## src/rtl/conv_sequencer_if.sv

```systemverilog
// Memory bus and converter handshake seen by conv_sequencer.
// master = sequencer side, slave = memory/converter side.
interface conv_sequencer_if;
    logic [7:0]  mem_addr;
    logic        mem_rd;
    logic [7:0]  mem_rdata;
    logic        mem_we;
    logic [7:0]  mem_wdata;
    logic        conv_start;
    logic [15:0] conv_operand;
    logic        conv_done;
    logic [15:0] conv_result;

    modport master (
        output mem_addr, mem_rd, mem_we, mem_wdata, conv_start, conv_operand,
        input  mem_rdata, conv_done, conv_result
    );

    modport slave (
        input  mem_addr, mem_rd, mem_we, mem_wdata, conv_start, conv_operand,
        output mem_rdata, conv_done, conv_result
    );
endinterface

```

## src/rtl/conv_sequencer.sv

```systemverilog
// Streams 16-bit operands from memory through an external converter and writes results back.
// Optional CONV_TIMEOUT_EN: 255-cycle WAIT timeout sets sticky err and substitutes 16'h7E00.
//
// state  | meaning
// IDLE   | after reset, waiting for start
// RD_LO  | read strobe for operand low byte
// RD_HI  | capture low byte, read strobe for high byte
// LAUNCH | capture high byte, one-cycle conv_start
// WAIT   | waiting for conv_done (or timeout)
// WR_LO  | write result low byte
// WR_HI  | write result high byte, next op or finish
// DONE   | batch complete, waiting for start
module conv_sequencer #(
    parameter int         NUM_OPS  = 1,
    parameter logic [7:0] SRC_BASE = 8'd0,
    parameter logic [7:0] DST_BASE = 8'd2
) (
    input  logic clk,
    input  logic reset,
    input  logic start,
    output logic done,
    output logic busy,
    output logic err,
    conv_sequencer_if.master bus
);

    typedef enum logic [2:0] {
        IDLE, RD_LO, RD_HI, LAUNCH, WAIT, WR_LO, WR_HI, DONE
    } state_t;

    localparam logic [6:0] LAST_K = 7'(NUM_OPS - 1);

    state_t      state;
    logic [6:0]  k;
    logic [7:0]  k_off, k_nxt_off;
    logic [7:0]  addr_q, wdata_q, res_hi;
    logic        rd_q, we_q, cstart_q, done_q, busy_q;
    logic [15:0] op_q;
    logic        wait_exit;
    logic [15:0] wait_res;

    assign k_off     = {k, 1'b0};
    assign k_nxt_off = {k + 7'd1, 1'b0};

`ifdef CONV_TIMEOUT_EN
    logic [7:0] tmr;
    logic       err_q;
    assign wait_exit = bus.conv_done || (tmr == 8'd0);
    assign wait_res  = bus.conv_done ? bus.conv_result : 16'h7E00;
    assign err       = err_q;
`else
    assign wait_exit = bus.conv_done;
    assign wait_res  = bus.conv_result;
    assign err       = 1'b0;
`endif

    always_ff @(posedge clk or negedge reset) begin
        if (!reset) begin
            state    <= IDLE;
            k        <= '0;
            addr_q   <= '0;
            wdata_q  <= '0;
            res_hi   <= '0;
            op_q     <= '0;
            rd_q     <= 1'b0;
            we_q     <= 1'b0;
            cstart_q <= 1'b0;
            done_q   <= 1'b0;
            busy_q   <= 1'b0;
`ifdef CONV_TIMEOUT_EN
            tmr      <= '0;
            err_q    <= 1'b0;
`endif
        end else begin
            case (state)
                IDLE, DONE: begin
                    if (start) begin
                        state  <= RD_LO;
                        k      <= '0;
                        addr_q <= SRC_BASE;
                        rd_q   <= 1'b1;
                        busy_q <= 1'b1;
                        done_q <= 1'b0;
`ifdef CONV_TIMEOUT_EN
                        err_q  <= 1'b0;
`endif
                    end
                end
                RD_LO: begin
                    state  <= RD_HI;
                    addr_q <= SRC_BASE + k_off + 8'd1;
                end
                RD_HI: begin
                    state     <= LAUNCH;
                    op_q[7:0] <= bus.mem_rdata;
                    rd_q      <= 1'b0;
                    cstart_q  <= 1'b1;
`ifdef CONV_TIMEOUT_EN
                    // terminal count 0 lands on the 255th WAIT cycle
                    tmr       <= 8'd254;
`endif
                end
                LAUNCH: begin
                    state      <= WAIT;
                    op_q[15:8] <= bus.mem_rdata;
                    cstart_q   <= 1'b0;
                end
                WAIT: begin
                    if (wait_exit) begin
                        state   <= WR_LO;
                        res_hi  <= wait_res[15:8];
                        wdata_q <= wait_res[7:0];
                        addr_q  <= DST_BASE + k_off;
                        we_q    <= 1'b1;
`ifdef CONV_TIMEOUT_EN
                        if (!bus.conv_done) err_q <= 1'b1;
                    end else begin
                        tmr <= tmr - 8'd1;
`endif
                    end
                end
                WR_LO: begin
                    state   <= WR_HI;
                    addr_q  <= DST_BASE + k_off + 8'd1;
                    wdata_q <= res_hi;
                end
                WR_HI: begin
                    we_q <= 1'b0;
                    if (k < LAST_K) begin
                        state  <= RD_LO;
                        k      <= k + 7'd1;
                        addr_q <= SRC_BASE + k_nxt_off;
                        rd_q   <= 1'b1;
                    end else begin
                        state  <= DONE;
                        done_q <= 1'b1;
                        busy_q <= 1'b0;
                    end
                end
                default: state <= IDLE;
            endcase
        end
    end

    // High byte is forwarded from mem_rdata during LAUNCH so the operand is whole
    // in the same cycle as conv_start; afterwards it comes from the register.
    assign bus.conv_operand = (state == LAUNCH) ? {bus.mem_rdata, op_q[7:0]} : op_q;
    assign bus.conv_start   = cstart_q;
    assign bus.mem_addr     = addr_q;
    assign bus.mem_rd       = rd_q;
    assign bus.mem_we       = we_q;
    assign bus.mem_wdata    = wdata_q;
    assign done             = done_q;
    assign busy             = busy_q;

endmodule

```

## src/flat_wrapper.sv

```systemverilog
// flat-port wrapper written by rule: the top's interface ports become plain ports
module conv_sequencer_flat 
#(
    parameter int         NUM_OPS  = 1,
    parameter logic [7:0] SRC_BASE = 8'd0,
    parameter logic [7:0] DST_BASE = 8'd2
)
  (clk, reset, start, done, busy, err, bus_mem_addr, bus_mem_rd, bus_mem_we, bus_mem_wdata, bus_conv_start, bus_conv_operand, bus_mem_rdata, bus_conv_done, bus_conv_result);
  conv_sequencer_if bus_i ();
  input  logic clk;
  input  logic reset;
  input  logic start;
  output logic done;
  output logic busy;
  output logic err;
  output wire logic [$bits(bus_i.mem_addr)-1:0] bus_mem_addr;
  output wire logic [$bits(bus_i.mem_rd)-1:0] bus_mem_rd;
  output wire logic [$bits(bus_i.mem_we)-1:0] bus_mem_we;
  output wire logic [$bits(bus_i.mem_wdata)-1:0] bus_mem_wdata;
  output wire logic [$bits(bus_i.conv_start)-1:0] bus_conv_start;
  output wire logic [$bits(bus_i.conv_operand)-1:0] bus_conv_operand;
  input wire logic [$bits(bus_i.mem_rdata)-1:0] bus_mem_rdata;
  input wire logic [$bits(bus_i.conv_done)-1:0] bus_conv_done;
  input wire logic [$bits(bus_i.conv_result)-1:0] bus_conv_result;
  assign bus_mem_addr = bus_i.mem_addr;
  assign bus_mem_rd = bus_i.mem_rd;
  assign bus_mem_we = bus_i.mem_we;
  assign bus_mem_wdata = bus_i.mem_wdata;
  assign bus_conv_start = bus_i.conv_start;
  assign bus_conv_operand = bus_i.conv_operand;
  assign bus_i.mem_rdata = bus_mem_rdata;
  assign bus_i.conv_done = bus_conv_done;
  assign bus_i.conv_result = bus_conv_result;
  conv_sequencer #(.NUM_OPS(NUM_OPS), .SRC_BASE(SRC_BASE), .DST_BASE(DST_BASE)) u_core (.clk(clk), .reset(reset), .start(start), .done(done), .busy(busy), .err(err), .bus(bus_i));
endmodule
```

## config.mk

```make
export PLATFORM = asap7
export DESIGN_NAME = conv_sequencer_flat
export DESIGN_NICKNAME = d
export VERILOG_FILES = /design/src/rtl/conv_sequencer_if.sv /design/src/rtl/conv_sequencer.sv /design/src/flat_wrapper.sv
export SDC_FILE = /design/constraint.sdc
export NUM_CORES = 1
export LEC_CHECK = 0
export BUFFER_PORTS_ARGS = -buffer_cell BUFx4_ASAP7_75t_R
export CORE_ASPECT_RATIO = 1.1
export CORE_MARGIN = 1.2
export CORE_UTILIZATION = 45
export CORNER = TC
export DETAILED_ROUTE_END_ITERATION = 7
export PLACE_DENSITY = 0.71
export RECOVER_POWER = 50
export SLEW_MARGIN = 20
export SYNTH_ARGS = -nofsm -noshare
export SYNTH_HDL_FRONTEND = slang
export SYNTH_SLANG_ARGS = --single-unit
```

## constraint.sdc

```tcl
# times in ps, capacitances in fF
create_clock -name clk -period 314 [get_ports clk]
set_clock_uncertainty 20 [all_clocks]
set_input_delay 31.4 -clock clk [delete_from_list [all_inputs] [get_ports clk]]
set_output_delay 31.4 -clock clk [all_outputs]
set_load 2 [all_outputs]
```

==> metrics.txt, run 1 <==
M4 routed WL 47 µm; Syn. warnings 1; CTS buffer count 5; HPWL Detailed 417 µm; most frequent cells in the layout 59 x BUFx2, 50 x BUFx4, 42 x DFFASRHQNx1, 42 x TIEHIx1, 30 x AO21x1; DRC violation count after routing 0; Cell Area, Synth 31.0 µm²; clock sinks 42; Combinational Power Share 54.6%; Starting Density 47.3%; WL final 624 µm; Finished Cell Area 44.3 µm²; outcome finished with violations; GP Congestion 0.544; post-route setup slack -6.86 ps; Pleak 30.9 nW; DR vias 2326; Sw Share 36.7%; Die Y 11.1 µm; post-synth cell types 29; violated checks negative setup slack; core box area 65.5 µm²; CP Class reg2out; Initial DRC Count 73; CP endpoint kind output pin; part of the power in registers 35.0%; CP required 263 ps; share of cells above drive strength 1 42.7%; arrival time worst endpoint 269 ps; fin. max-slew vios 0; Max IR drop VDD 0.00458 V; Die Wd 10.3 µm; Congestion Overflow GR 0; die area 115 µm²; Fin Hold WS 11.8 ps; Yosys reg bits 42; fin crit period 321 ps; Mapped Cells 210; WL M2 238 µm; fin cells 423; vias in the first global route 2336; Hold Crit Class in2reg; crit path launch type register; pin count of the biggest net entering global routing 43; drt wl/cell 1.48 µm; CTS Buffer Depth 2; commonest non-fill, non-tap cell in the layout BUFx2; Worst Tran Pin Value 186 ps; Ports 66; Power Density 20800 nW/µm²; Rows 31; nets 388; DP Area 38.4 µm²; DR WL M3 295 µm; P_sw 0.338 mW; clock group share of total power 10.4%; final hold violation count 0; Reg clk slew, reported paths 38 ps; Via-to-Cell Ratio 5.50; Area Growth Syn to Fin 42.6%; # H-tree levels 2; Antenna diodes 0; Seq/Total Area, Yosys 51.3%; worst skew pair latency 54 ps; Finished Core Util 67.5%; Relative slew margins 41.8%; global-route usage over all layers 6.85%; worst-path fanout max 8; CTS tree built; Power Internal 0.583 mW; syn avg cell area 0.148 µm²; Final Cycle Share 102%; antenna-violating nets left 0; Setup Viol. Count Final 8; RSZ-0062 raised after global routing yes; DP Cell Count 354; Max Cap Viol 0; Max Clock Freq 3.12 GHz; root buffer cell BUFx2; TritonRoute pass-1 iters 2; port bufs 58; first-pass GRT wire length 1050 µm; Overall Power 0.921 mW
==> path summary, 6_finish.rpt <==
check	from	endpoint	slack (ps)	cells after the start
worst max-delay path	u_core.state[1]$_DFFE_PN0P_	bus_conv_operand[10]	-7	6
worst min-delay path	bus_conv_result[11]	u_core.res_hi[3]$_DFFE_PN0P_	12	4
worst max register to register	u_core.state[1]$_DFFE_PN0P_	u_core.bus.mem_wdata[6]$_DFFE_PN0P_	27	5
worst min register to register	u_core.bus.mem_wdata[4]$_DFFE_PN0P_	u_core.bus.mem_wdata[4]$_DFFE_PN0P_	35	1
max in group asynchronous	reset	u_core.op_q[13]$_DFFE_PN0P_	210	3
min in group asynchronous	reset	u_core.bus.mem_wdata[0]$_DFFE_PN0P_	24	3
==> what timing repair did <==
item	CTS	global route
hold buffers	53	1
gates resized for setup	15	0
setup buffers	4	2
endpoints found under the setup margin	8	8
pin swaps	0	0
cloned	1	0
endpoints found under the hold margin	78	1
==> cell type report <==
| cell class | instances | area (µm²) |
|---|---|---|
| clock inverter | 1 | 0.0729 |
| timing repair buffer | 124 | 11.2 |
| multi-input combinational | 110 | 11.0 |
| inverter | 28 | 1.36 |
| tie | 49 | 2.14 |
| fill | 363 | 21.3 |
| clock buffer | 7 | 0.773 |
| tap | 62 | 1.81 |
| sequential | 42 | 15.9 |
==> cells by family (layout without fill, tap and decap cells) <==
kind of cell	after synthesis	after routing	share of synthesized area, %
other	2	49	0.282
buffers and inverters	56	160	13.4
flip-flops	42	42	51.3
AO/OA/AOI/OAI	61	61	21.1
AND/OR/NAND/NOR	49	49	14.0
==> critical path, stage by stage, from the launching register on <==
cell         delay [ps]
DFFASRHQNx1          89
INVx8                13
AND3x4               31
BUFx12f              21
NOR2x1               10
AO21x1               27
BUFx4f               21
==> through the flow <==
step,setup WS [ps],TNS (ps)
3_5_place_dp,30.0,0
6_report,-6.86,-50.6
2_1_floorplan,48.7,0
3_3_place_gp,33.3,0
5_1_grt,-16.6,-128
4_1_cts,-7.08,-52.7
==> sequential cells by signal (all words and copies together), names as in the netlist <==
name	cells
u_core.bus.mem_wdata	8
u_core.res_hi	8
u_core.bus.mem_rd	1
u_core.busy	1
u_core.op_q	16
u_core.bus.conv_start	1
u_core.state	3
u_core.bus.mem_addr	2
u_core.done	1
u_core.bus.mem_we	1
==> cells in the mapped netlist <==
| master | instances | area [µm²] |
|---|---|---|
| AOI211x1 | 1 | 0.175 |
| BUFx12f | 2 | 0.525 |
| TIEHIx1 | 1 | 0.0437 |
| AOI21x1 | 3 | 0.350 |
| AND4x2 | 1 | 0.117 |
| OA21x2 | 11 | 1.12 |
| OR3x1 | 1 | 0.0875 |
| NAND2x1 | 12 | 1.05 |
| INVx1 | 26 | 1.14 |
| BUFx3 | 1 | 0.0875 |
| AO22x1 | 1 | 0.131 |
| AOI22x1 | 8 | 1.17 |
| INVx8 | 1 | 0.146 |
| OAI21x1 | 1 | 0.117 |
| BUFx4f | 2 | 0.233 |
| OR3x2 | 1 | 0.102 |
| OA222x2 | 1 | 0.175 |
| NOR2x1 | 27 | 2.36 |
| BUFx6f | 4 | 0.583 |
| INVx2 | 1 | 0.0583 |
| OA22x2 | 1 | 0.146 |
| AO21x1 | 30 | 2.62 |
| TIELOx1 | 1 | 0.0437 |
| BUFx2 | 19 | 1.39 |
| DFFASRHQNx1 | 42 | 15.9 |
| OA211x2 | 2 | 0.233 |
| AND3x1 | 6 | 0.525 |
| AO221x1 | 2 | 0.292 |
| OR2x2 | 1 | 0.0875 |
==> per-layer routing <==
metal  vias up  global-route usage (%)  share of wire [%]
M7           -                       0                  0
M6           0                       0                  0
M5           0                    3.03                6.7
M4          43                    2.22                7.5
M3         132                    13.4                 47
M2        1238                    14.9                 38
M1         913                       -                  -
==> power groups by stage <==
| stage | Combinational, mW | Clock (mW) | Sequential, mW |
|---|---|---|---|
| final | 0.503 | 0.0958 | 0.323 |
| after global routing | 0.530 | 0.101 | 0.328 |
| after CTS | 0.498 | 0.0978 | 0.323 |
| after detailed placement | 0.457 | 0 | 0.328 |
| after global placement | 0.453 | 0 | 0.327 |
| after floorplan | 0.361 | 0 | 0.319 |
(Power assumes the default switching activity.)
==> inputs of run 2 (changes only) <==
--- a/config.mk
+++ b/config.mk
@@ -5,13 +5,12 @@
 export SDC_FILE = /design/constraint.sdc
 export NUM_CORES = 1
 export LEC_CHECK = 0
-export BUFFER_PORTS_ARGS = -buffer_cell BUFx4_ASAP7_75t_R
 export CORE_ASPECT_RATIO = 1.1
 export CORE_MARGIN = 1.2
 export CORE_UTILIZATION = 45
 export CORNER = TC
 export DETAILED_ROUTE_END_ITERATION = 7
-export PLACE_DENSITY = 0.71
+export DONT_BUFFER_PORTS = 1
 export RECOVER_POWER = 50
 export SLEW_MARGIN = 20
 export SYNTH_ARGS = -nofsm -noshare
==> run 2 against run 1 <==
- the flow now finishes without violations
- sequential power hardly changed
- final cell count down 6.1%
- sequential share of layout area up 3.4 points
- clock power hardly changed
- count of clock-buffer cells in the layout stayed put
- worst hold slack got worse by 8.4 ps
- maximum frequency increased by 5.1%
- design area decreased by 8.6%
- register-to-register slack worse by 17 ps
- utilization shrank 5.8 points
- largest power group unchanged
- highest routed layer unchanged
==> metrics.txt, run 2 (same netlist as run 1, synthesis figures left out) <==
outcome finished, final reports clean; post-route setup slack 8.86 ps (+15.7 ps); WL final 629 µm (+0.80%); worst-path fanout max 8 (unchanged); port bufs 0 (-100%); Pleak 25.4 nW (-18%); CTS buffer count 5 (unchanged); arrival time worst endpoint 254 ps (-16 ps); Area Growth Syn to Fin 30.4%; Starting Density 47.3% (unchanged); most used routing layer M2; GRT M4 Usage 2.94% (+0.73 points); DP Cell Count 297 (-16%); Max Cap Viol 0 (unchanged); Setup Viol. Count Final 0 (-8); Reg clk slew, reported paths 40 ps (+2 ps); drt wl/cell 1.58 µm (+7.4%); max reg flops 16 (unchanged); Rows 31 (unchanged); Max Clock Freq 3.28 GHz (+5.1%); HPWL Detailed 409 µm (-1.8%); first-pass GRT wire length 1000 µm (-4.7%); Biggest register u_core.op_q; CP Class reg2out; core box area 65.5 µm² (unchanged); Die Wd 10.3 µm (unchanged); antenna-violating nets left 0 (unchanged); Power Density 21500 nW/µm² (+3.2%); DR vias 2201 (-5.4%); CP endpoint kind output pin; most frequent cells in the layout 95 x BUFx2, 42 x DFFASRHQNx1, 42 x TIEHIx1, 27 x NOR2x1; vias in the first global route 2188 (-6.3%); GRT M2 Usage 14.2% (-0.76 points); Initial DRC Count 47 (-36%); fin cells 397 (-6.1%); RSZ-0062 raised after global routing yes; clock sinks 42 (unchanged); Relative slew margins 44.0% (+2.2 points); CP required 263 ps (about the same); GRT M3 Usage 13.5% (+0.081 points); global-route usage over all layers 6.75% (-0.10 points); Via-to-Cell Ratio 5.54 (+0.82%); TritonRoute pass-1 iters 3 (+1); Final Cycle Share 97.2% (-5.0 points); Antenna diodes 0 (unchanged); crit path launch type register; final hold violation count 0 (unchanged); Hold Crit Class in2async; die area 115 µm² (unchanged); worst skew pair latency 54 ps (about the same); Max IR drop VDD 0.00460 V (+0.38%); DRC violation count after routing 0 (unchanged); Ports 66 (unchanged); Worst Tran Pin Value 179 ps (-7.14 ps); fin. max-slew vios 0 (unchanged); nets 362 (-6.7%); Die Y 11.1 µm (unchanged); Finished Core Util 61.7% (-5.8 points); # fillers 400 (+10%); commonest non-fill, non-tap cell in the layout BUFx2; share of cells above drive strength 1 39.7% (-3.0 points); root buffer cell BUFx2; fin crit period 305 ps (-15.7 ps); Congestion Overflow GR 0 (unchanged); # H-tree levels 2 (unchanged); pin count of the biggest net entering global routing 43 (unchanged); pre-CTS setup slack 52.7 ps (+22.6 ps); CTS Buffer Depth 2 (unchanged); CTS tree built; GP Congestion 0.540 (-0.85%)
run 2: cell types whose count changed in the layout (fill, tap and decap cells not counted), sizes merged:
cell / change
BUF: -26
run 2: what timing repair did:
item	CTS	global route
setup buffers	2	0
setup endpoints to repair	8	8
hold endpoints to repair	83	1
cloned	1	0
hold buffers	88	1
gates resized for setup	5	6
run 2: final timing paths:
kind                                             startpoint                                   to  slack (ps)  cells after the start
worst max-delay path            u_core.state[1]$_DFFE_PN0P_                 bus_conv_operand[13]           9                      5
max in group asynchronous                             reset          u_core.state[1]$_DFFE_PN0P_         235                      2
worst min register to register      u_core.done$_DFFE_PN0P_              u_core.done$_DFFE_PN0P_          45                      1
min in group clk                        bus_conv_result[11]         u_core.res_hi[3]$_DFFE_PN0P_           4                      4
worst max register to register  u_core.state[1]$_DFFE_PN0P_  u_core.bus.mem_wdata[6]$_DFFE_PN0P_          11                      6
worst min-delay path                                  reset          u_core.op_q[15]$_DFFE_PN0P_           3                      2
run 2: stage by stage:
stage | cell area, µm² | total power, mW | TNS (ps) | hold WS (ps)
2_1_floorplan | 33.1 | 0.680 | 0 | -9.76
3_3_place_gp | 32.6 | 0.673 | 0 | -8.96
3_5_place_dp | 32.6 | 0.677 | 0 | -9.08
4_1_cts | 40.2 | 0.868 | 0 | 0.0745
5_1_grt | 40.4 | 0.905 | -1.98 | 0.0103
6_report | 40.4 | 0.869 | 0 | 3.38
run 2: cell type report:
class,instances,area [µm²],area share [%]
tie cells,49,2.14,5.30
clock buffers,7,0.773,1.91
well taps,62,1.81,4.47
repair buffers,98,7.32,18.1
clock inverters,1,0.0729,0.180
multi-input cells,110,11.1,27.3
inverters,28,1.36,3.35
flip-flops and latches,42,15.9,39.4
run 2: critical path, stage by stage (launching register included):
cell         delay, ps
DFFASRHQNx1         89
INVx8               13
AND3x4              29
BUFx6f              21
NOR2x1              13
AO21x2              32
run 2: per-layer routing:
layer	wire length [µm]	part of all wire [%]	up-vias
M5	35	5.6	0
M4	56	8.9	41
M1	-	-	861
M6	0	0	0
M2	243	39	1170
M3	294	47	129
M7	0	0	-
run 2: power by group:
group          leakage [nW]  total [mW]  internal (mW)  switching [mW]
Clock                  1.03      0.0955         0.0442          0.0513
Combinational          17.0       0.452          0.222           0.230
Sequential             7.38       0.321          0.268          0.0529
==> inputs of run 3 (changes only) <==
--- a/config.mk
+++ b/config.mk
@@ -11,6 +11,7 @@
 export CORNER = TC
 export DETAILED_ROUTE_END_ITERATION = 7
 export DONT_BUFFER_PORTS = 1
+export PLACE_DENSITY = 0.63
 export RECOVER_POWER = 50
 export SLEW_MARGIN = 20
 export SYNTH_ARGS = -nofsm -noshare
==> run 3 against run 2 <==
- combinational power up 3%
- via count increased by 1.5%
- critical endpoint is now bus_conv_operand[14]
- worst hold slack improved by 1.7 ps
- critical path type unchanged
- maximum frequency fell by 1.1%
- global-route usage is 0.079 points lower
- non-clock buffer count down 1
- clock power increased by 2%
- sequential cell count unchanged
- highest routed layer unchanged
==> metrics.txt, run 3 (same netlist as run 1, synthesis figures left out) <==
worst skew pair latency 54 ps (about the same); max reg flops 16 (unchanged); crit path launch type register; Biggest register u_core.op_q; Reg clk slew, reported paths 38 ps (-2 ps); outcome finished, final reports clean; Rows 31 (unchanged); HPWL Detailed 395 µm (-3.4%); first-pass GRT wire length 1000 µm (+0.20%); Antenna diodes 0 (unchanged); port bufs 0 (unchanged); sequential cell area 15.9 µm² (unchanged); fin. max-slew vios 0 (unchanged); Final Cycle Share 98.2% (+1.0 points); nets 361 (-0.28%); Max Cap Viol 0 (unchanged); GP Congestion 0.530 (-1.7%); Setup Viol. Count Final 0 (unchanged); Relative slew margins 42.6% (-1.4 points); WL final 642 µm (+2.1%); fin crit period 308 ps (+3.28 ps); Die Y 11.1 µm (unchanged); die area 115 µm² (unchanged); DRC violation count after routing 0 (unchanged); # H-tree levels 2 (unchanged); arrival time worst endpoint 257 ps (+3 ps); CP endpoint kind output pin; Area Growth Syn to Fin 31.9%; core box area 65.5 µm² (unchanged); Ports 66 (unchanged); post-route setup slack 5.58 ps (-3.28 ps); # fillers 362 (-9.5%); TritonRoute pass-1 iters 3 (unchanged); vias in the first global route 2147 (-1.9%); Via-to-Cell Ratio 5.64 (+1.8%); Finished Cell Area 40.9 µm² (+1.2%); DR vias 2234 (+1.5%); Max IR drop VDD 0.00457 V (-0.72%); area occupied by multi-input gates 11.4 µm² (+3.6%); Worst Tran Pin Value 184 ps (+4.55 ps); CP required 263 ps (about the same); CTS Buffer Depth 2 (unchanged); drt wl/cell 1.62 µm (+2.3%); share of cells above drive strength 1 42.2% (+2.5 points); root buffer cell BUFx2; DP Area 32.6 µm² (unchanged); Max Clock Freq 3.24 GHz (-1.1%); Hold Crit Class in2async; Die Wd 10.3 µm (unchanged); worst-path fanout max 8 (unchanged); clock sinks 42 (unchanged); most frequent cells in the layout 94 x BUFx2, 42 x DFFASRHQNx1, 42 x TIEHIx1, 25 x INVx1, 22 x AO21x1; Pleak 26.1 nW (+2.7%); global-route usage over all layers 6.67% (-0.079 points); pin count of the biggest net entering global routing 43 (unchanged); pre-CTS setup slack 46.9 ps (-5.76 ps); Congestion Overflow GR 0 (unchanged); antenna-violating nets left 0 (unchanged); RSZ-0062 raised after global routing yes; Finished Core Util 62.4% (+0.73 points); final hold violation count 0 (unchanged); CTS buffer count 5 (unchanged); Overall Power 0.890 mW (+2.4%); Starting Density 47.3% (unchanged); commonest non-fill, non-tap cell in the layout BUFx2; Power Density 21700 nW/µm² (+1.2%); CTS tree built; CP Class reg2out; Initial DRC Count 56 (+19%)
-- run 3: cell count changes in the layout (fill, tap and decap cells not counted), moves of 2 or more --
cell    previous run  this run
BUFx8              0         3
AO21x2             5         8
AO21x1            25        22
BUFx10             2         0
NOR2x1            27        21
NOR2x2             0         6
-- run 3: power by group --
| part | total (mW) | switching [mW] | internal (mW) |
|---|---|---|---|
| logic | 0.467 | 0.236 | 0.231 |
| clock network | 0.0973 | 0.0491 | 0.0481 |
| registers | 0.325 | 0.0570 | 0.268 |
| total | 0.890 | 0.342 | 0.547 |
-- run 3: metal layers --
| metal | wire, µm | up-vias | GRT usage (%) | share of wire, % |
|---|---|---|---|---|
| M6 | 0 | 0 | 0 | 0 |
| M4 | 53 | 42 | 2.56 | 8.3 |
| M7 | 0 | - | 0 | 0 |
| M5 | 41 | 0 | 2.92 | 6.4 |
| M1 | - | 859 | - | - |
| M2 | 236 | 1213 | 13.9 | 37 |
| M3 | 310 | 120 | 13.3 | 48 |
-- run 3: per-stage QoR --
stage	hold slack, ps	instances	setup TNS (ps)
6_report	5.04	396	0
5_1_grt	0.907	396	-21.7
4_1_cts	0.0881	391	0
3_5_place_dp	-8.91	297	0
3_3_place_gp	-8.88	297	0
2_1_floorplan	-9.76	257	0
-- run 3: final timing paths --
| path | startpoint | slack (ps) | cells after the start | end |
|---|---|---|---|---|
| max | u_core.state[1]$_DFFE_PN0P_ | 6 | 5 | bus_conv_operand[14] |
| min | reset | 5 | 2 | u_core.bus.mem_addr[1]$_DFFE_PN0P_ |
| max reg2reg | u_core.state[1]$_DFFE_PN0P_ | 10 | 6 | u_core.bus.mem_wdata[6]$_DFFE_PN0P_ |
| min reg2reg | u_core.done$_DFFE_PN0P_ | 46 | 1 | u_core.done$_DFFE_PN0P_ |
| max in group asynchronous | reset | 228 | 2 | u_core.bus.mem_wdata[4]$_DFFE_PN0P_ |
| min in group clk | bus_conv_result[9] | 5 | 4 | u_core.res_hi[1]$_DFFE_PN0P_ |
-- run 3: timing repair --
item	CTS	global route
resized for setup	3	18
hold endpoints to repair	83	4
setup buffers	2	0
endpoints found under the setup margin	8	8
hold buffers	84	4
gates cloned	0	1
-- run 3: final cells by class --
cell class,count,area share (%)
tie,49,5.24
clock buffer,8,2.17
tap,62,4.42
multi-input combinational,110,28.0
timing repair buffer,97,18.0
sequential,42,38.9
inverter,28,3.31
-- run 3: worst max-delay path, stage by stage (launching register included) --
cell and delay (ps):
DFFASRHQNx1 89, INVx8 13, AND3x4 31, BUFx12f 22, NOR2x1 12, AO21x2 32
